This design was run with a modified .lib file in place of the original IHP SG13G2 PDK's. Gate delays, capacitances and power were changed (see the excerpt below), so these are not the results of the original IHP SG13G2. The PDK's .lef, .gds and wire RC files are unchanged.

`src/rtl/imem_pkg.sv`:
```
// ---------------------------------------------------------------------------
// imem_pkg -- shared types and constants for the instruction-memory arbiter.
//   state_t : sequencer states (IDLE, ACCESS, RESP)
//   PORT_F  : id of the core fetch port
//   PORT_L  : id of the program-loader/debug port
//   WORD_W  : bank word width
//   ADDR_W  : word-address width on both requester ports and the bank
// ---------------------------------------------------------------------------
package imem_pkg;

    localparam int WORD_W = 32;
    localparam int ADDR_W = 8;

    localparam logic PORT_F = 1'b0;
    localparam logic PORT_L = 1'b1;

    typedef enum logic [1:0] {
        IDLE,
        ACCESS,
        RESP
    } state_t;

endpackage

```
`src/rtl/rr_arb2.sv`:
```
// ---------------------------------------------------------------------------
// rr_arb2 -- two-request round-robin picker.
//   clk, rst_n : clock, asynchronous active-low reset
//   req[1:0]   : request vector, indexed by PORT_F / PORT_L
//   en         : grants may be issued this cycle
//   gnt[1:0]   : one-hot grant (all zero when en=0 or no request)
// The port granted last is remembered; on a tie the other port wins.
// After reset the loader counts as last, so fetch wins the first tie.
// ---------------------------------------------------------------------------
module rr_arb2
    import imem_pkg::*;
(
    input  logic       clk,
    input  logic       rst_n,
    input  logic [1:0] req,
    input  logic       en,
    output logic [1:0] gnt
);

    logic last;

    // NOTE: every output of a combinational block gets a default first,
    // otherwise an unassigned path infers a latch.
    always_comb begin
        gnt = 2'b00;
        if (en) begin
            if (req[PORT_F] && (!req[PORT_L] || last == PORT_L)) begin
                gnt[PORT_F] = 1'b1;
            end else if (req[PORT_L]) begin
                gnt[PORT_L] = 1'b1;
            end
        end
    end

    // NOTE: state registers use non-blocking assignments so every flop
    // samples the pre-edge value of its inputs.
    always_ff @(posedge clk or negedge rst_n) begin
        if (!rst_n) begin
            last <= PORT_L;
        end else if (|gnt) begin
            last <= gnt[PORT_L] ? PORT_L : PORT_F;
        end
    end

endmodule

```
`src/rtl/imem_arbiter.sv`:
```
// ---------------------------------------------------------------------------
// imem_arbiter -- shares the instruction-memory bank between the core fetch
// port and the loader/debug port, one access at a time.
//   Parameters : DEPTH   number of valid words (addresses >= DEPTH error out)
//                MEM_LAT cycles the bank lines are held (1..7)
//   Fetch port : f_req, f_addr  -> f_gnt, f_rsp, f_rdata, f_err
//   Loader port: l_req, l_we, l_addr, l_wdata -> l_gnt, l_rsp, l_rdata, l_err
//   Bank       : mem_read, mem_write, mem_addr, mem_wdata  <- mem_rdata
// Grant is combinational in IDLE; an in-range access spends MEM_LAT cycles
// in ACCESS, an out-of-range one goes straight to RESP with err=1. The RESP
// cycle pulses x_rsp for the granted port; x_rdata/x_err hold until that
// port's next response.
// ---------------------------------------------------------------------------
module imem_arbiter
    import imem_pkg::*;
#(
    parameter int DEPTH   = 64,
    parameter int MEM_LAT = 1
) (
    input  logic              clk,
    input  logic              rst_n,

    input  logic              f_req,
    input  logic [ADDR_W-1:0] f_addr,
    output logic              f_gnt,
    output logic              f_rsp,
    output logic [WORD_W-1:0] f_rdata,
    output logic              f_err,

    input  logic              l_req,
    input  logic              l_we,
    input  logic [ADDR_W-1:0] l_addr,
    input  logic [WORD_W-1:0] l_wdata,
    output logic              l_gnt,
    output logic              l_rsp,
    output logic [WORD_W-1:0] l_rdata,
    output logic              l_err,

    output logic              mem_read,
    output logic              mem_write,
    output logic [ADDR_W-1:0] mem_addr,
    output logic [WORD_W-1:0] mem_wdata,
    input  logic [WORD_W-1:0] mem_rdata
);

    state_t            state, state_nxt;
    logic [2:0]        cnt;
    logic              cur_port;
    logic              cur_we;

    logic [1:0]        gnt;
    logic              sel_l;
    logic [ADDR_W-1:0] sel_addr;
    logic              sel_we;
    logic              sel_in_range;
    logic              last_beat;

    logic              rsp_load;
    logic              rsp_port;
    logic [WORD_W-1:0] rsp_data;
    logic              rsp_err;

    // Gating with rst_n keeps the combinational grants at 0 while reset is held.
    rr_arb2 u_arb (
        .clk   (clk),
        .rst_n (rst_n),
        .req   ({l_req, f_req}),
        .en    ((state == IDLE) && rst_n),
        .gnt   (gnt)
    );

    assign f_gnt = gnt[PORT_F];
    assign l_gnt = gnt[PORT_L];

    // Request of whichever port wins this cycle.
    assign sel_l        = gnt[PORT_L];
    assign sel_addr     = sel_l ? l_addr : f_addr;
    assign sel_we       = sel_l & l_we;
    assign sel_in_range = int'(sel_addr) < DEPTH;
    assign last_beat    = (cnt == 3'(MEM_LAT - 1));

    // Next state plus the response-register load strobe.
    always_comb begin
        state_nxt = state;
        rsp_load  = 1'b0;
        rsp_port  = cur_port;
        rsp_data  = '0;
        rsp_err   = 1'b0;
        case (state)
            IDLE: begin
                if (|gnt) begin
                    if (sel_in_range) begin
                        state_nxt = ACCESS;
                    end else begin
                        state_nxt = RESP;
                        rsp_load  = 1'b1;
                        rsp_port  = sel_l;
                        rsp_err   = 1'b1;
                    end
                end
            end
            ACCESS: begin
                if (last_beat) begin
                    state_nxt = RESP;
                    rsp_load  = 1'b1;
                    rsp_data  = cur_we ? '0 : mem_rdata;
                end
            end
            RESP:    state_nxt = IDLE;
            default: state_nxt = IDLE;
        endcase
    end

    // Write strobe only on the first ACCESS beat; the remaining beats just
    // hold address/data steady for the bank.
    assign mem_read  = (state == ACCESS) && !cur_we;
    assign mem_write = (state == ACCESS) && cur_we && (cnt == 3'd0);
    assign f_rsp     = (state == RESP) && (cur_port == PORT_F);
    assign l_rsp     = (state == RESP) && (cur_port == PORT_L);

    always_ff @(posedge clk or negedge rst_n) begin
        if (!rst_n) begin
            state     <= IDLE;
            cnt       <= '0;
            cur_port  <= PORT_F;
            cur_we    <= 1'b0;
            mem_addr  <= '0;
            mem_wdata <= '0;
            f_rdata   <= '0;
            f_err     <= 1'b0;
            l_rdata   <= '0;
            l_err     <= 1'b0;
        end else begin
            state <= state_nxt;

            if (state == IDLE && (|gnt)) begin
                cur_port <= sel_l;
                cur_we   <= sel_we;
                cnt      <= '0;
                // Bank lines move only for a real access; otherwise they hold.
                if (sel_in_range) begin
                    mem_addr <= sel_addr;
                    if (sel_we) begin
                        mem_wdata <= l_wdata;
                    end
                end
            end else if (state == ACCESS) begin
                cnt <= cnt + 3'd1;
            end

            if (rsp_load) begin
                if (rsp_port == PORT_L) begin
                    l_rdata <= rsp_data;
                    l_err   <= rsp_err;
                end else begin
                    f_rdata <= rsp_data;
                    f_err   <= rsp_err;
                end
            end
        end
    end

endmodule

```
`config.mk`:
```
export PLATFORM = ihp-sg13g2
export DESIGN_NAME = imem_arbiter
export DESIGN_NICKNAME = d
export VERILOG_FILES = /design/src/rtl/imem_pkg.sv /design/src/rtl/rr_arb2.sv /design/src/rtl/imem_arbiter.sv
export SDC_FILE = /design/constraint.sdc
export NUM_CORES = 1
export LEC_CHECK = 0
export BUFFER_PORTS_ARGS = -buffer_cell sg13g2_buf_4
export CORE_MARGIN = 20
export CORE_UTILIZATION = 40
export CTS_CLUSTER_SIZE = 7
export DETAILED_ROUTE_END_ITERATION = 16
export GPL_TIMING_DRIVEN = 0
export LIB_FILES = /design/modified/sg13g2_stdcell_typ_1p20V_25C.lib
export PLACE_DENSITY = 0.68
export SYNTH_ARGS = -nofsm -noshare
export SYNTH_HDL_FRONTEND = slang
export SYNTH_SLANG_ARGS = --single-unit
```
`constraint.sdc`:
```
create_clock -name clk -period 2.2 [get_ports clk]
set_input_delay 0.22 -clock clk [delete_from_list [all_inputs] [get_ports clk]]
set_output_delay 0.22 -clock clk [all_outputs]
set_load 0.02 [all_outputs]
```
`ihp-sg13g2_excerpts/config.mk`:
```
# Some lines of ihp-sg13g2/config.mk
# A value set with ?= is a default, which the design's own settings replace.
export DONT_USE_CELLS += \
sg13g2_lgcp_1 \
sg13g2_sighold \
sg13g2_slgcp_1 \
sg13g2_dfrbp_2
export IO_PLACER_V ?= Metal2
export IO_PLACER_H ?= Metal3
export CORE_MARGIN ?= 17.5
export PLACE_DENSITY ?= 0.65
export MIN_ROUTING_LAYER    ?= Metal2
export MAX_ROUTING_LAYER    ?= Metal5
```
`ihp-sg13g2_excerpts/tech.lef`:
```
# Some lines of ihp-sg13g2/lef/sg13g2_tech.lef
LAYER Metal1
  TYPE ROUTING ;
  DIRECTION HORIZONTAL ;
  PITCH 0.42 ;
  WIDTH 0.16 ;
END Metal1
LAYER Metal2
  TYPE ROUTING ;
  DIRECTION VERTICAL ;
  PITCH 0.48 ;
  WIDTH 0.20 ;
END Metal2
LAYER Metal3
  TYPE ROUTING ;
  DIRECTION HORIZONTAL ;
  PITCH 0.42 ;
  WIDTH 0.20 ;
END Metal3
LAYER Metal4
  TYPE ROUTING ;
  DIRECTION VERTICAL ;
  PITCH 0.48 ;
  WIDTH 0.20 ;
END Metal4
LAYER Metal5
  TYPE ROUTING ;
  DIRECTION HORIZONTAL ;
  PITCH 0.42 ;
  WIDTH 0.20 ;
END Metal5
# Some lines of ihp-sg13g2/lef/sg13g2_stdcell.lef
SITE CoreSite
  CLASS CORE ;
  SIZE 0.48 BY 3.78 ;
END CoreSite
```
`ihp-sg13g2_excerpts/setRC.tcl`:
```
# Some lines of ihp-sg13g2/setRC.tcl
# kohm/um and pF/um, for estimates until the routed wires are extracted.
set_layer_rc -layer Metal2 -resistance 2.53519E-03 -capacitance 1.69121E-04
set_layer_rc -layer Metal3 -resistance 1.54329E-03 -capacitance 1.82832E-04
set_layer_rc -layer Metal4 -resistance 6.31424E-04 -capacitance 1.66454E-04
set_layer_rc -layer Metal5 -resistance 6.84051E-04 -capacitance 8.57431E-05
set_wire_rc -signal -resistance 2.07259E-03 -capacitance 1.73072E-04
set_wire_rc -clock -resistance 2.48603E-03 -capacitance 1.44812E-04
```
`ihp-sg13g2_excerpts/modified/cells.lib`:
```
/* modified .lib: these are not the original PDK's values */
/* Excerpt of the modified library that the flow read. It holds, for a selection of cell families,
   the type with the most total area after synthesis. It also covers part of the worst setup path
   after layout. Delay tables are given for some arcs of that path, cut to the rows and columns near
   its slews and loads. Of an arc's conditions, only those that set its delay on the path are kept.
   Further tables are examples, with their first few index points only. Other cells, attributes and
   tables are omitted. */
/* /design/modified/sg13g2_stdcell_typ_1p20V_25C.lib (modified) */
library (sg13g2_stdcell_typ_1p20V_25C) {
  delay_model : table_lookup;
  capacitive_load_unit (1,pf);
  leakage_power_unit : "1pW";
  time_unit : "1ns";
  voltage_unit : "1V";
  input_threshold_pct_fall : 50;
  input_threshold_pct_rise : 50;
  nom_voltage : 1.2;
  output_threshold_pct_fall : 50;
  output_threshold_pct_rise : 50;
  slew_lower_threshold_pct_fall : 20;
  slew_lower_threshold_pct_rise : 20;
  slew_upper_threshold_pct_fall : 80;
  slew_upper_threshold_pct_rise : 80;
  power_lut_template (POWER_7x7ds1) {
    variable_1 : input_transition_time;
    variable_2 : total_output_net_capacitance;
  }
  lu_table_template (TIMING_DELAY_7x7ds1) {
    variable_1 : input_net_transition;
    variable_2 : total_output_net_capacitance;
  }
  power_lut_template (passive_POWER_7x1ds1) {
    variable_1 : input_transition_time;
  }
  cell (sg13g2_a21oi_1) {
    area : 9.072;
    cell_leakage_power : 89.2921;
    pin (Y) {
      direction : "output";
      function : "!((A1*A2)+B1)";
      timing () {
        related_pin : "A1";
        timing_sense : negative_unate;
        timing_type : combinational;
        cell_rise (TIMING_DELAY_7x7ds1) {
          index_1 ("0.0186, 0.0966");
          index_2 ("0.001, 0.0234, 0.039");
          values ( \
            "0.0534776, 0.203721, 0.306359", \
            "0.0828185, 0.240725, 0.343846" \
          );
        }
      }
    }
    pin (A1) {
      direction : "input";
      capacitance : 0.00298378;
    }
    pin (A2) {
      direction : "input";
      capacitance : 0.003019;
    }
    pin (B1) {
      direction : "input";
      capacitance : 0.00284951;
    }
  }
  cell (sg13g2_and2_1) {
    area : 9.072;
    cell_leakage_power : 107.336;
    pin (X) {
      direction : "output";
      function : "(A*B)";
      timing () {
        related_pin : "A";
        timing_sense : positive_unate;
        timing_type : combinational;
        cell_rise (TIMING_DELAY_7x7ds1) {
          index_1 ("0.0186, 0.0966");
          index_2 ("0.001, 0.0234, 0.039");
          values ( \
            "0.0609937, 0.124275, 0.164482", \
            "0.0906082, 0.154785, 0.194922" \
          );
        }
      }
    }
    pin (A) {
      direction : "input";
      capacitance : 0.00266969;
    }
    pin (B) {
      direction : "input";
      capacitance : 0.00266293;
    }
  }
  cell (sg13g2_buf_1) {
    area : 7.2576;
    cell_leakage_power : 86.0473;
    pin (X) {
      direction : "output";
      function : "A";
    }
    pin (A) {
      direction : "input";
      capacitance : 0.00237656;
    }
  }
  cell (sg13g2_buf_4) {
    area : 14.5152;
    pin (X) {
      direction : "output";
      function : "A";
      timing () {
        related_pin : "A";
        timing_sense : positive_unate;
        timing_type : combinational;
        cell_rise (TIMING_DELAY_7x7ds1) {
          index_1 ("0.0186, 0.0966");
          index_2 ("0.001, 0.0936, 0.156");
          values ( \
            "0.0984992, 0.203596, 0.264787", \
            "0.156461, 0.263202, 0.324074" \
          );
        }
      }
    }
    pin (A) {
      direction : "input";
      capacitance : 0.00388726;
    }
  }
  cell (sg13g2_dfrbpq_1) {
    area : 48.9888;
    cell_leakage_power : 454.359;
    pin (Q) {
      direction : "output";
      function : "IQ";
      timing () {
        related_pin : "CLK";
        timing_sense : non_unate;
        timing_type : rising_edge;
        cell_rise (TIMING_DELAY_7x7ds1) {
          index_1 ("0.0186, 0.0966, 0.174");
          index_2 ("0.001, 0.0234, 0.039");
          values ( \
            "0.157875, 0.223772, 0.267521", \
            "0.195822, 0.262299, 0.306165", \
            "0.221748, 0.288102, 0.331958" \
          );
        }
      }
    }
    pin (CLK) {
      direction : "input";
      capacitance : 0.00268659;
      internal_power () {
        rise_power (passive_POWER_7x1ds1) {
          index_1 ("0.0186, 0.0966, 0.174");
          values ( \
            "0.0180063, 0.0173766, 0.0174196" \
          );
        }
      }
    }
    pin (D) {
      direction : "input";
      capacitance : 0.00137703;
    }
    pin (RESET_B) {
      direction : "input";
      capacitance : 0.00493406;
    }
    ff (IQ,IQN) {
      clear : "RESET_B'";
      clocked_on : "CLK";
      next_state : "D";
    }
  }
  cell (sg13g2_inv_1) {
    area : 5.4432;
    cell_leakage_power : 43.4722;
    pin (Y) {
      direction : "output";
      function : "!(A)";
    }
    pin (A) {
      direction : "input";
      capacitance : 0.00209324;
    }
  }
  cell (sg13g2_inv_4) {
    area : 10.8864;
    pin (Y) {
      direction : "output";
      function : "!(A)";
      timing () {
        related_pin : "A";
        timing_sense : negative_unate;
        timing_type : combinational;
        cell_rise (TIMING_DELAY_7x7ds1) {
          index_1 ("0.0186, 0.0966");
          index_2 ("0.001, 0.0936, 0.156");
          values ( \
            "0.0178797, 0.0903183, 0.136763", \
            "0.0332406, 0.135702, 0.183944" \
          );
        }
      }
    }
    pin (A) {
      direction : "input";
      capacitance : 0.0081914;
    }
  }
  cell (sg13g2_mux2_1) {
    area : 18.144;
    cell_leakage_power : 248.802;
    pin (X) {
      direction : "output";
      function : "(!S*A0)+(S*A1)";
      timing () {
        related_pin : "S";
        timing_sense : negative_unate;
        timing_type : combinational;
        when : "(A0 * !A1)";
        cell_rise (TIMING_DELAY_7x7ds1) {
          index_1 ("0.0186, 0.0966, 0.174, 0.3294");
          index_2 ("0.001, 0.0234");
          values ( \
            "0.177965, 0.284598", \
            "0.229249, 0.336042", \
            "0.261142, 0.367895", \
            "0.306411, 0.413262" \
          );
        }
      }
      internal_power () {
        related_pin : "S";
        rise_power (POWER_7x7ds1) {
          index_1 ("0.0186, 0.0966");
          index_2 ("0.001, 0.0234, 0.039");
          values ( \
            "0.0121629, 0.0126729, 0.0127097", \
            "0.0120405, 0.0125246, 0.0126029" \
          );
        }
      }
    }
    pin (A0) {
      direction : "input";
      capacitance : 0.00286397;
    }
    pin (A1) {
      direction : "input";
      capacitance : 0.00297115;
    }
    pin (S) {
      direction : "input";
      capacitance : 0.00520182;
    }
  }
  cell (sg13g2_nand2_1) {
    area : 7.2576;
    cell_leakage_power : 74.746;
    pin (Y) {
      direction : "output";
      function : "!(A*B)";
    }
    pin (A) {
      direction : "input";
      capacitance : 0.0031168;
    }
    pin (B) {
      direction : "input";
      capacitance : 0.00321637;
    }
  }
  cell (sg13g2_nand2b_1) {
    area : 9.072;
    pin (Y) {
      direction : "output";
      function : "!(!A_N*B)";
      timing () {
        related_pin : "B";
        timing_sense : negative_unate;
        timing_type : combinational;
        cell_rise (TIMING_DELAY_7x7ds1) {
          index_1 ("0.0186, 0.0966");
          index_2 ("0.001, 0.0234");
          values ( \
            "0.0413276, 0.14297", \
            "0.0826959, 0.211448" \
          );
        }
      }
    }
    pin (A_N) {
      direction : "input";
      capacitance : 0.00242155;
    }
    pin (B) {
      direction : "input";
      capacitance : 0.0032674;
    }
  }
  cell (sg13g2_nand4_1) {
    area : 10.8864;
    pin (Y) {
      direction : "output";
      function : "!(A*B*C*D)";
      timing () {
        related_pin : "D";
        timing_sense : negative_unate;
        timing_type : combinational;
        cell_fall (TIMING_DELAY_7x7ds1) {
          index_1 ("0.0186, 0.0966, 0.174");
          index_2 ("0.001, 0.0234");
          values ( \
            "0.131071, 0.412206", \
            "0.171895, 0.458176", \
            "0.19987, 0.495229" \
          );
        }
      }
    }
    pin (A) {
      direction : "input";
      capacitance : 0.00310071;
    }
    pin (B) {
      direction : "input";
      capacitance : 0.00325117;
    }
    pin (C) {
      direction : "input";
      capacitance : 0.0032714;
    }
    pin (D) {
      direction : "input";
      capacitance : 0.00323929;
    }
  }
  cell (sg13g2_nor2_1) {
    area : 7.2576;
    cell_leakage_power : 97.8497;
    pin (Y) {
      direction : "output";
      function : "!(A+B)";
      timing () {
        related_pin : "A";
        timing_sense : negative_unate;
        timing_type : combinational;
        cell_rise (TIMING_DELAY_7x7ds1) {
          index_1 ("0.0186, 0.0966, 0.174");
          index_2 ("0.001, 0.0234");
          values ( \
            "0.0557907, 0.22998", \
            "0.0872621, 0.271373", \
            "0.104362, 0.307491" \
          );
        }
      }
    }
    pin (A) {
      direction : "input";
      capacitance : 0.0022197;
    }
    pin (B) {
      direction : "input";
      capacitance : 0.00213091;
    }
  }
  cell (sg13g2_o21ai_1) {
    area : 9.072;
    cell_leakage_power : 105.111;
    pin (Y) {
      direction : "output";
      function : "!((A1+A2)*B1)";
      timing () {
        related_pin : "A1";
        timing_sense : negative_unate;
        timing_type : combinational;
        cell_rise (TIMING_DELAY_7x7ds1) {
          index_1 ("0.0186, 0.0966");
          index_2 ("0.001, 0.0234, 0.039");
          values ( \
            "0.0842203, 0.28177, 0.41704", \
            "0.120139, 0.3226, 0.458227" \
          );
        }
      }
      internal_power () {
        related_pin : "B1";
        rise_power (POWER_7x7ds1) {
          index_1 ("0.0186, 0.0966");
          index_2 ("0.001, 0.0234, 0.039");
          values ( \
            "0.00264099, 0.00344187, 0.00342998", \
            "0.00240182, 0.0030738, 0.00313457" \
          );
        }
      }
    }
    pin (A1) {
      direction : "input";
      capacitance : 0.00306811;
    }
    pin (A2) {
      direction : "input";
      capacitance : 0.00303995;
    }
    pin (B1) {
      direction : "input";
      capacitance : 0.00292076;
    }
  }
  cell (sg13g2_or2_1) {
    area : 9.072;
    cell_leakage_power : 118.342;
    pin (X) {
      direction : "output";
      function : "(A+B)";
      timing () {
        related_pin : "A";
        timing_sense : positive_unate;
        timing_type : combinational;
        cell_rise (TIMING_DELAY_7x7ds1) {
          index_1 ("0.0186, 0.0966, 0.174");
          index_2 ("0.001, 0.0234");
          values ( \
            "0.0783497, 0.170054", \
            "0.130007, 0.222439", \
            "0.163321, 0.256961" \
          );
        }
      }
    }
    pin (A) {
      direction : "input";
      capacitance : 0.00187625;
    }
    pin (B) {
      direction : "input";
      capacitance : 0.00174581;
    }
  }
  cell (sg13g2_xor2_1) {
    area : 14.5152;
    cell_leakage_power : 125.676;
    pin (X) {
      direction : "output";
      function : "(A^B)";
      timing () {
        related_pin : "A";
        timing_sense : non_unate;
        timing_type : combinational;
        cell_rise (TIMING_DELAY_7x7ds1) {
          index_1 ("0.0186, 0.0966");
          index_2 ("0.001, 0.0234");
          values ( \
            "0.0510918, 0.16588", \
            "0.0759855, 0.194677" \
          );
        }
      }
    }
    pin (A) {
      direction : "input";
      capacitance : 0.00448131;
    }
    pin (B) {
      direction : "input";
      capacitance : 0.00400578;
    }
  }
}
```
Results with the modified .lib:
* Use of the excerpt's cells after synthesis
** Cells by type
- dfrbpq_1 :: number 114, total area 5584.7 um^2
- mux2_1 :: number 76, total area 1378.9 um^2
- o21ai_1 :: number 39, total area 353.8 um^2
- and2_1 :: number 34, total area 308.4 um^2
- nand2_1 :: number 37, total area 268.5 um^2
- inv_1 :: number 38, total area 206.8 um^2
- buf_1 :: number 13, total area 94.3 um^2
- nor2_1 :: number 7, total area 50.8 um^2
- nand2b_1 :: number 4, total area 36.3 um^2
- xor2_1 :: number 2, total area 29.0 um^2
- a21oi_1 :: number 3, total area 27.2 um^2
- nand4_1 :: number 2, total area 21.8 um^2
- or2_1 :: number 2, total area 18.1 um^2
- buf_4 :: number 1, total area 14.5 um^2
- inv_4 :: number 1, total area 10.9 um^2
- other types (10) :: number 25, total area 290.3 um^2
- all cells :: number 398, total area 8694.6 um^2

* Worst setup path after layout, arc by arc
Loads are pin plus wire capacitance. Wire resistance can move a delay away from a plain table lookup.
** Start of the path
- Path type :: input to register
- Input arrival :: 0.2200 ns
** Arc by arc
- dlygate4sd3_1 :: pins A to X, transitions fall to fall, wire delay to the input 0.0000 ns, slew at the input 0.0000 ns, load 0.0056 pF, cell delay 0.5071 ns
- buf_4 :: pins A to X, transitions fall to fall, wire delay to the input 0.0001 ns, slew at the input 0.0613 ns, load 0.0167 pF, cell delay 0.1304 ns
- nand2b_1 :: pins B to Y, transitions fall to rise, wire delay to the input 0.0003 ns, slew at the input 0.0395 ns, load 0.0129 pF, cell delay 0.1104 ns
- nand4_1 :: pins D to Y, transitions rise to fall, wire delay to the input 0.0001 ns, slew at the input 0.1064 ns, load 0.0033 pF, cell delay 0.2048 ns
- buf_2 :: pins A to X, transitions fall to fall, wire delay to the input 0.0000 ns, slew at the input 0.1296 ns, load 0.0130 pF, cell delay 0.1726 ns
- inv_4 :: pins A to Y, transitions fall to rise, wire delay to the input 0.0002 ns, slew at the input 0.0493 ns, load 0.0172 pF, cell delay 0.0386 ns
- buf_4 :: pins A to X, transitions rise to rise, wire delay to the input 0.0001 ns, slew at the input 0.0314 ns, load 0.0542 pF, cell delay 0.1683 ns
- nand3_1 :: pins B to Y, transitions rise to fall, wire delay to the input 0.0001 ns, slew at the input 0.0954 ns, load 0.0045 pF, cell delay 0.1604 ns
- buf_4 :: pins A to X, transitions fall to fall, wire delay to the input 0.0000 ns, slew at the input 0.1390 ns, load 0.0410 pF, cell delay 0.1970 ns
- buf_8 :: pins A to X, transitions fall to fall, wire delay to the input 0.0008 ns, slew at the input 0.0665 ns, load 0.0188 pF, cell delay 0.1281 ns
- buf_2 :: pins A to X, transitions fall to fall, wire delay to the input 0.0002 ns, slew at the input 0.0334 ns, load 0.0582 pF, cell delay 0.1978 ns
- mux2_1 :: pins S to X, transitions fall to rise, wire delay to the input 0.0006 ns, slew at the input 0.1357 ns, load 0.0057 pF, cell delay 0.2676 ns
** End of the path
- Arrival :: 2.5057 ns
- Data required time :: 2.6137 ns
- Path slack :: 0.1081 ns

Results with the modified .lib:
==> results_dict.tcl <==
set metrics [dict create \
    grt_usage 0.09128 \
    swShare 0.1580 \
    path_cells "dlygate4sd3_1 > buf_4 > nand2b_1 > nand4_1 > buf_2 > inv_4 > buf_4 > nand3_1 > buf_4 > buf_8 > buf_2 > mux2_1" \
    p_int_uw 10470 \
    r2r_cells 10 \
    yosysWarnings 1 \
    grt_pass1_wl_mm 35.98 \
    grt_overflow 0 \
    fin_nets 837 \
    drv_fanout 1 \
    die_h_um 187.4 \
    crit_slowest_cell "dlygate4sd3_1" \
    synthTopCellsByCount "114 x dfrbpq_1, 76 x mux2_1, 39 x o21ai_1, 38 x inv_1, 37 x nand2_1" \
    synth_area_leaders "dfrbpq_1 64%, mux2_1 16%, o21ai_1 4.1%" \
    whs_ns 0.04478 \
    min_path_type "in -> reg" \
    rows 38 \
    syn_area_um2 8695 \
    n_tap_cell 0 \
    synth.most_common_cell "dfrbpq_1" \
    ir_drop_mv 8.677 \
    final_cell_count_no_fill 764 \
    drcViolationCount 0 \
    n_antenna_cell 0 \
    max_stage_delay_ns 0.51 \
    routed_wl_mm 23.68 \
    die_width_um 187.4 \
    synth.avg_cell_area_um2 21.85 \
    drv_cap 0 \
    dp_hpwl_mm 17.29 \
    rsz0062_at_grt "false" \
    wl_metal2_mm 13.70 \
    ant_nets 0 \
    wl_metal3_mm 9.475 \
    syn_nets 483 \
    synth_seq_cells 114 \
    dieArea_um2 35130 \
    wl_metal4_um 504 \
    antenna_found_initial 0 \
    critical_path_class "in -> reg" \
    numClockSinks 114 \
    pre_cts_ws_ns -1.211 \
    critPathRequiredTime_ns 2.61 \
    setup_viol 0 \
    relSlewSlack 0.8282 \
    worst-path-max-fanout 8 \
    placed_area_um2 11820 \
    cp_top_family "buffers and inverters" \
    final_cell_area_um2 14600 \
    violations "max-fanout violations" \
    first_global_vias 4653 \
    path_depth 12 \
    cts_max_path_buffers 3 \
    seqPwrFrac 0.495 \
    total_power_uw 12430 \
    io_buffers 196 \
    place.gp.congestion 0.5714 \
    start_util 0.4121 \
    combPwrFrac 0.183 \
    fin_crit_sh 0.9509 \
    worstHoldPathCells 4 \
    hold_viol 0 \
    ys_types 25 \
    synth-seq-area-share 0.6423 \
    dr.pass1.iters 4 \
    fmax_mhz 478.0 \
    finalClockSkew_ns 0.01173 \
    synth_top_area_cell "dfrbpq_1" \
    tightest_slew_ns 0.4309 \
    core_um2 21100 \
    wire_per_inst_um 30.99 \
    io-pin-count 197 \
    htree_levels 5 \
    drtIter0Drc 198 \
    syn_to_final_growth_pct 67.93 \
    synth_flop_cell "dfrbpq_1" \
    dpl.cell_count 632 \
    power_density_nw_per_um2 851.6 \
    pwr-share-clk 0.322 \
    status "finished, violations left" \
    cp-end-kind "flip-flop" \
    fin_ws_ns 0.1081 \
    cts_buffers 49 \
    p_leak_uw 0.4252 \
    netSwitchingPower_uw 1965 \
    critPathBufInv 8 \
    maxSlewViolCount 0 \
    netlist.area_leader.share 0.6423 \
    root_buffer "buf_8" \
    startpoint_type "input port" \
    cts_tree "done" \
    clkLatencyLatePin_ns 0.54 \
    worstPathArrival_ns 2.51 \
    syn_inst 398 \
    drive_above_1_share 0.3704 \
    vias 4135 \
    cts.clk_slew.worst_paths_ns 0.03 \
    cp_common_cell "buf_4" \
    via_per_inst 5.412 \
    fin_crit_ns 2.092 \
    grt_start_max_net_pins 17 \
]
-- final cells by class --
| cell class | count | area, µm² |
|---|---|---|
| plain buffers | 20 | 210.5 |
| clock buffers | 63 | 1631 |
| fillers | 889 | 6497 |
| inverters | 39 | 217.7 |
| multi-input cells | 225 | 2685 |
| flip-flops and latches | 114 | 5585 |
| repair buffers | 303 | 4271 |
-- path summary, 6_finish.rpt --
check,startpoint,to,slack (ns)
max in group asynchronous,rst_n,mem_addr[2],0.98
min reg2reg,mem_addr[7],mem_addr[7],0.31
min in group asynchronous,rst_n,l_rdata[27],0.13
max,f_req,mem_wdata[21],0.11
max reg2reg,u_arb.last,mem_wdata[21],0.17
min,l_req,u_arb.last,0.04
-- sequential cells by signal, indices dropped and copies added (netlist names), 2 cells and up --
signal	flops
mem_addr	8
mem_wdata	32
l_rdata	32
cnt	3
state	2
f_rdata	32
-- cells in the final DEF, fill, tap and decap left out, drive strengths merged --
master and n:
dlygate4sd3 66, dfrbpq 114, xnor2 1, nor3 4, mux2 76, or2 2, buf 320, and2 34
nor4 1, a21o 2, nand4 2, o21ai 39, a21oi 3, nor2 8, nand2b 4, inv 39
or3 1, nand2 37, xor2 2, nand3 6, nor2b 3
-- per-layer routing --
layer / global-route usage / vias up / part of all wire
Metal4: 0.004666 / 0 / 0.021
Metal2: 0.2400 / 1959 / 0.58
Metal1: - / 2125 / -
Metal5: 0 / - / 0
Metal3: 0.1336 / 51 / 0.40
-- cell families (layout without fill, tap and decap cells) --
family | Yosys count | count (layout) | synth area share
buffers and inverters | 59 | 425 | 0.04883
muxes | 76 | 76 | 0.1586
DFF | 114 | 114 | 0.6423
xor gates and xnor gates | 3 | 3 | 0.005008
and+or+nand+nor | 102 | 102 | 0.09850
AOI/OAI and AO/OA | 44 | 44 | 0.04674
-- power by group through the flow --
| stage | logic, µW | registers (µW) | clock network (µW) |
|---|---|---|---|
| floorplan | 643 | 6450 | 0 |
| global placement | 2110 | 6190 | 0 |
| detailed placement | 2170 | 6200 | 0 |
| CTS | 2280 | 6160 | 4020 |
| global route | 2410 | 6210 | 4150 |
| finish | 2280 | 6160 | 4000 |
-- worst reg2reg max path, stage by stage, from the launching register on --
cell and delay [ns]:
dfrbpq_1 0.20, nand2b_1 0.17, nand4_1 0.20, buf_2 0.17, inv_4 0.04, buf_4 0.17
nand3_1 0.16, buf_4 0.20, buf_8 0.13, buf_2 0.20, mux2_1 0.27
-- through the flow --
step / utilization / TNS, ns
floorplan: - / 0
global placement: 0.5470 / -93.32
detailed placement: 0.5600 / -83.53
CTS: 0.6899 / 0
global route: 0.6920 / 0
finish: 0.6920 / 0
-- repair_timing --
| action | 4_1_cts | 5_1_grt |
|---|---|---|
| endpoints found under the hold margin | 77 | 0 |
| resized for setup | 10 | 9 |
| hold buffers | 66 | 0 |
| endpoints found under the setup margin | 86 | 71 |
| pin swaps | 1 | 0 |
| setup buffers | 2 | 2 |
Note: power is estimated with default switching activity, not from simulation.
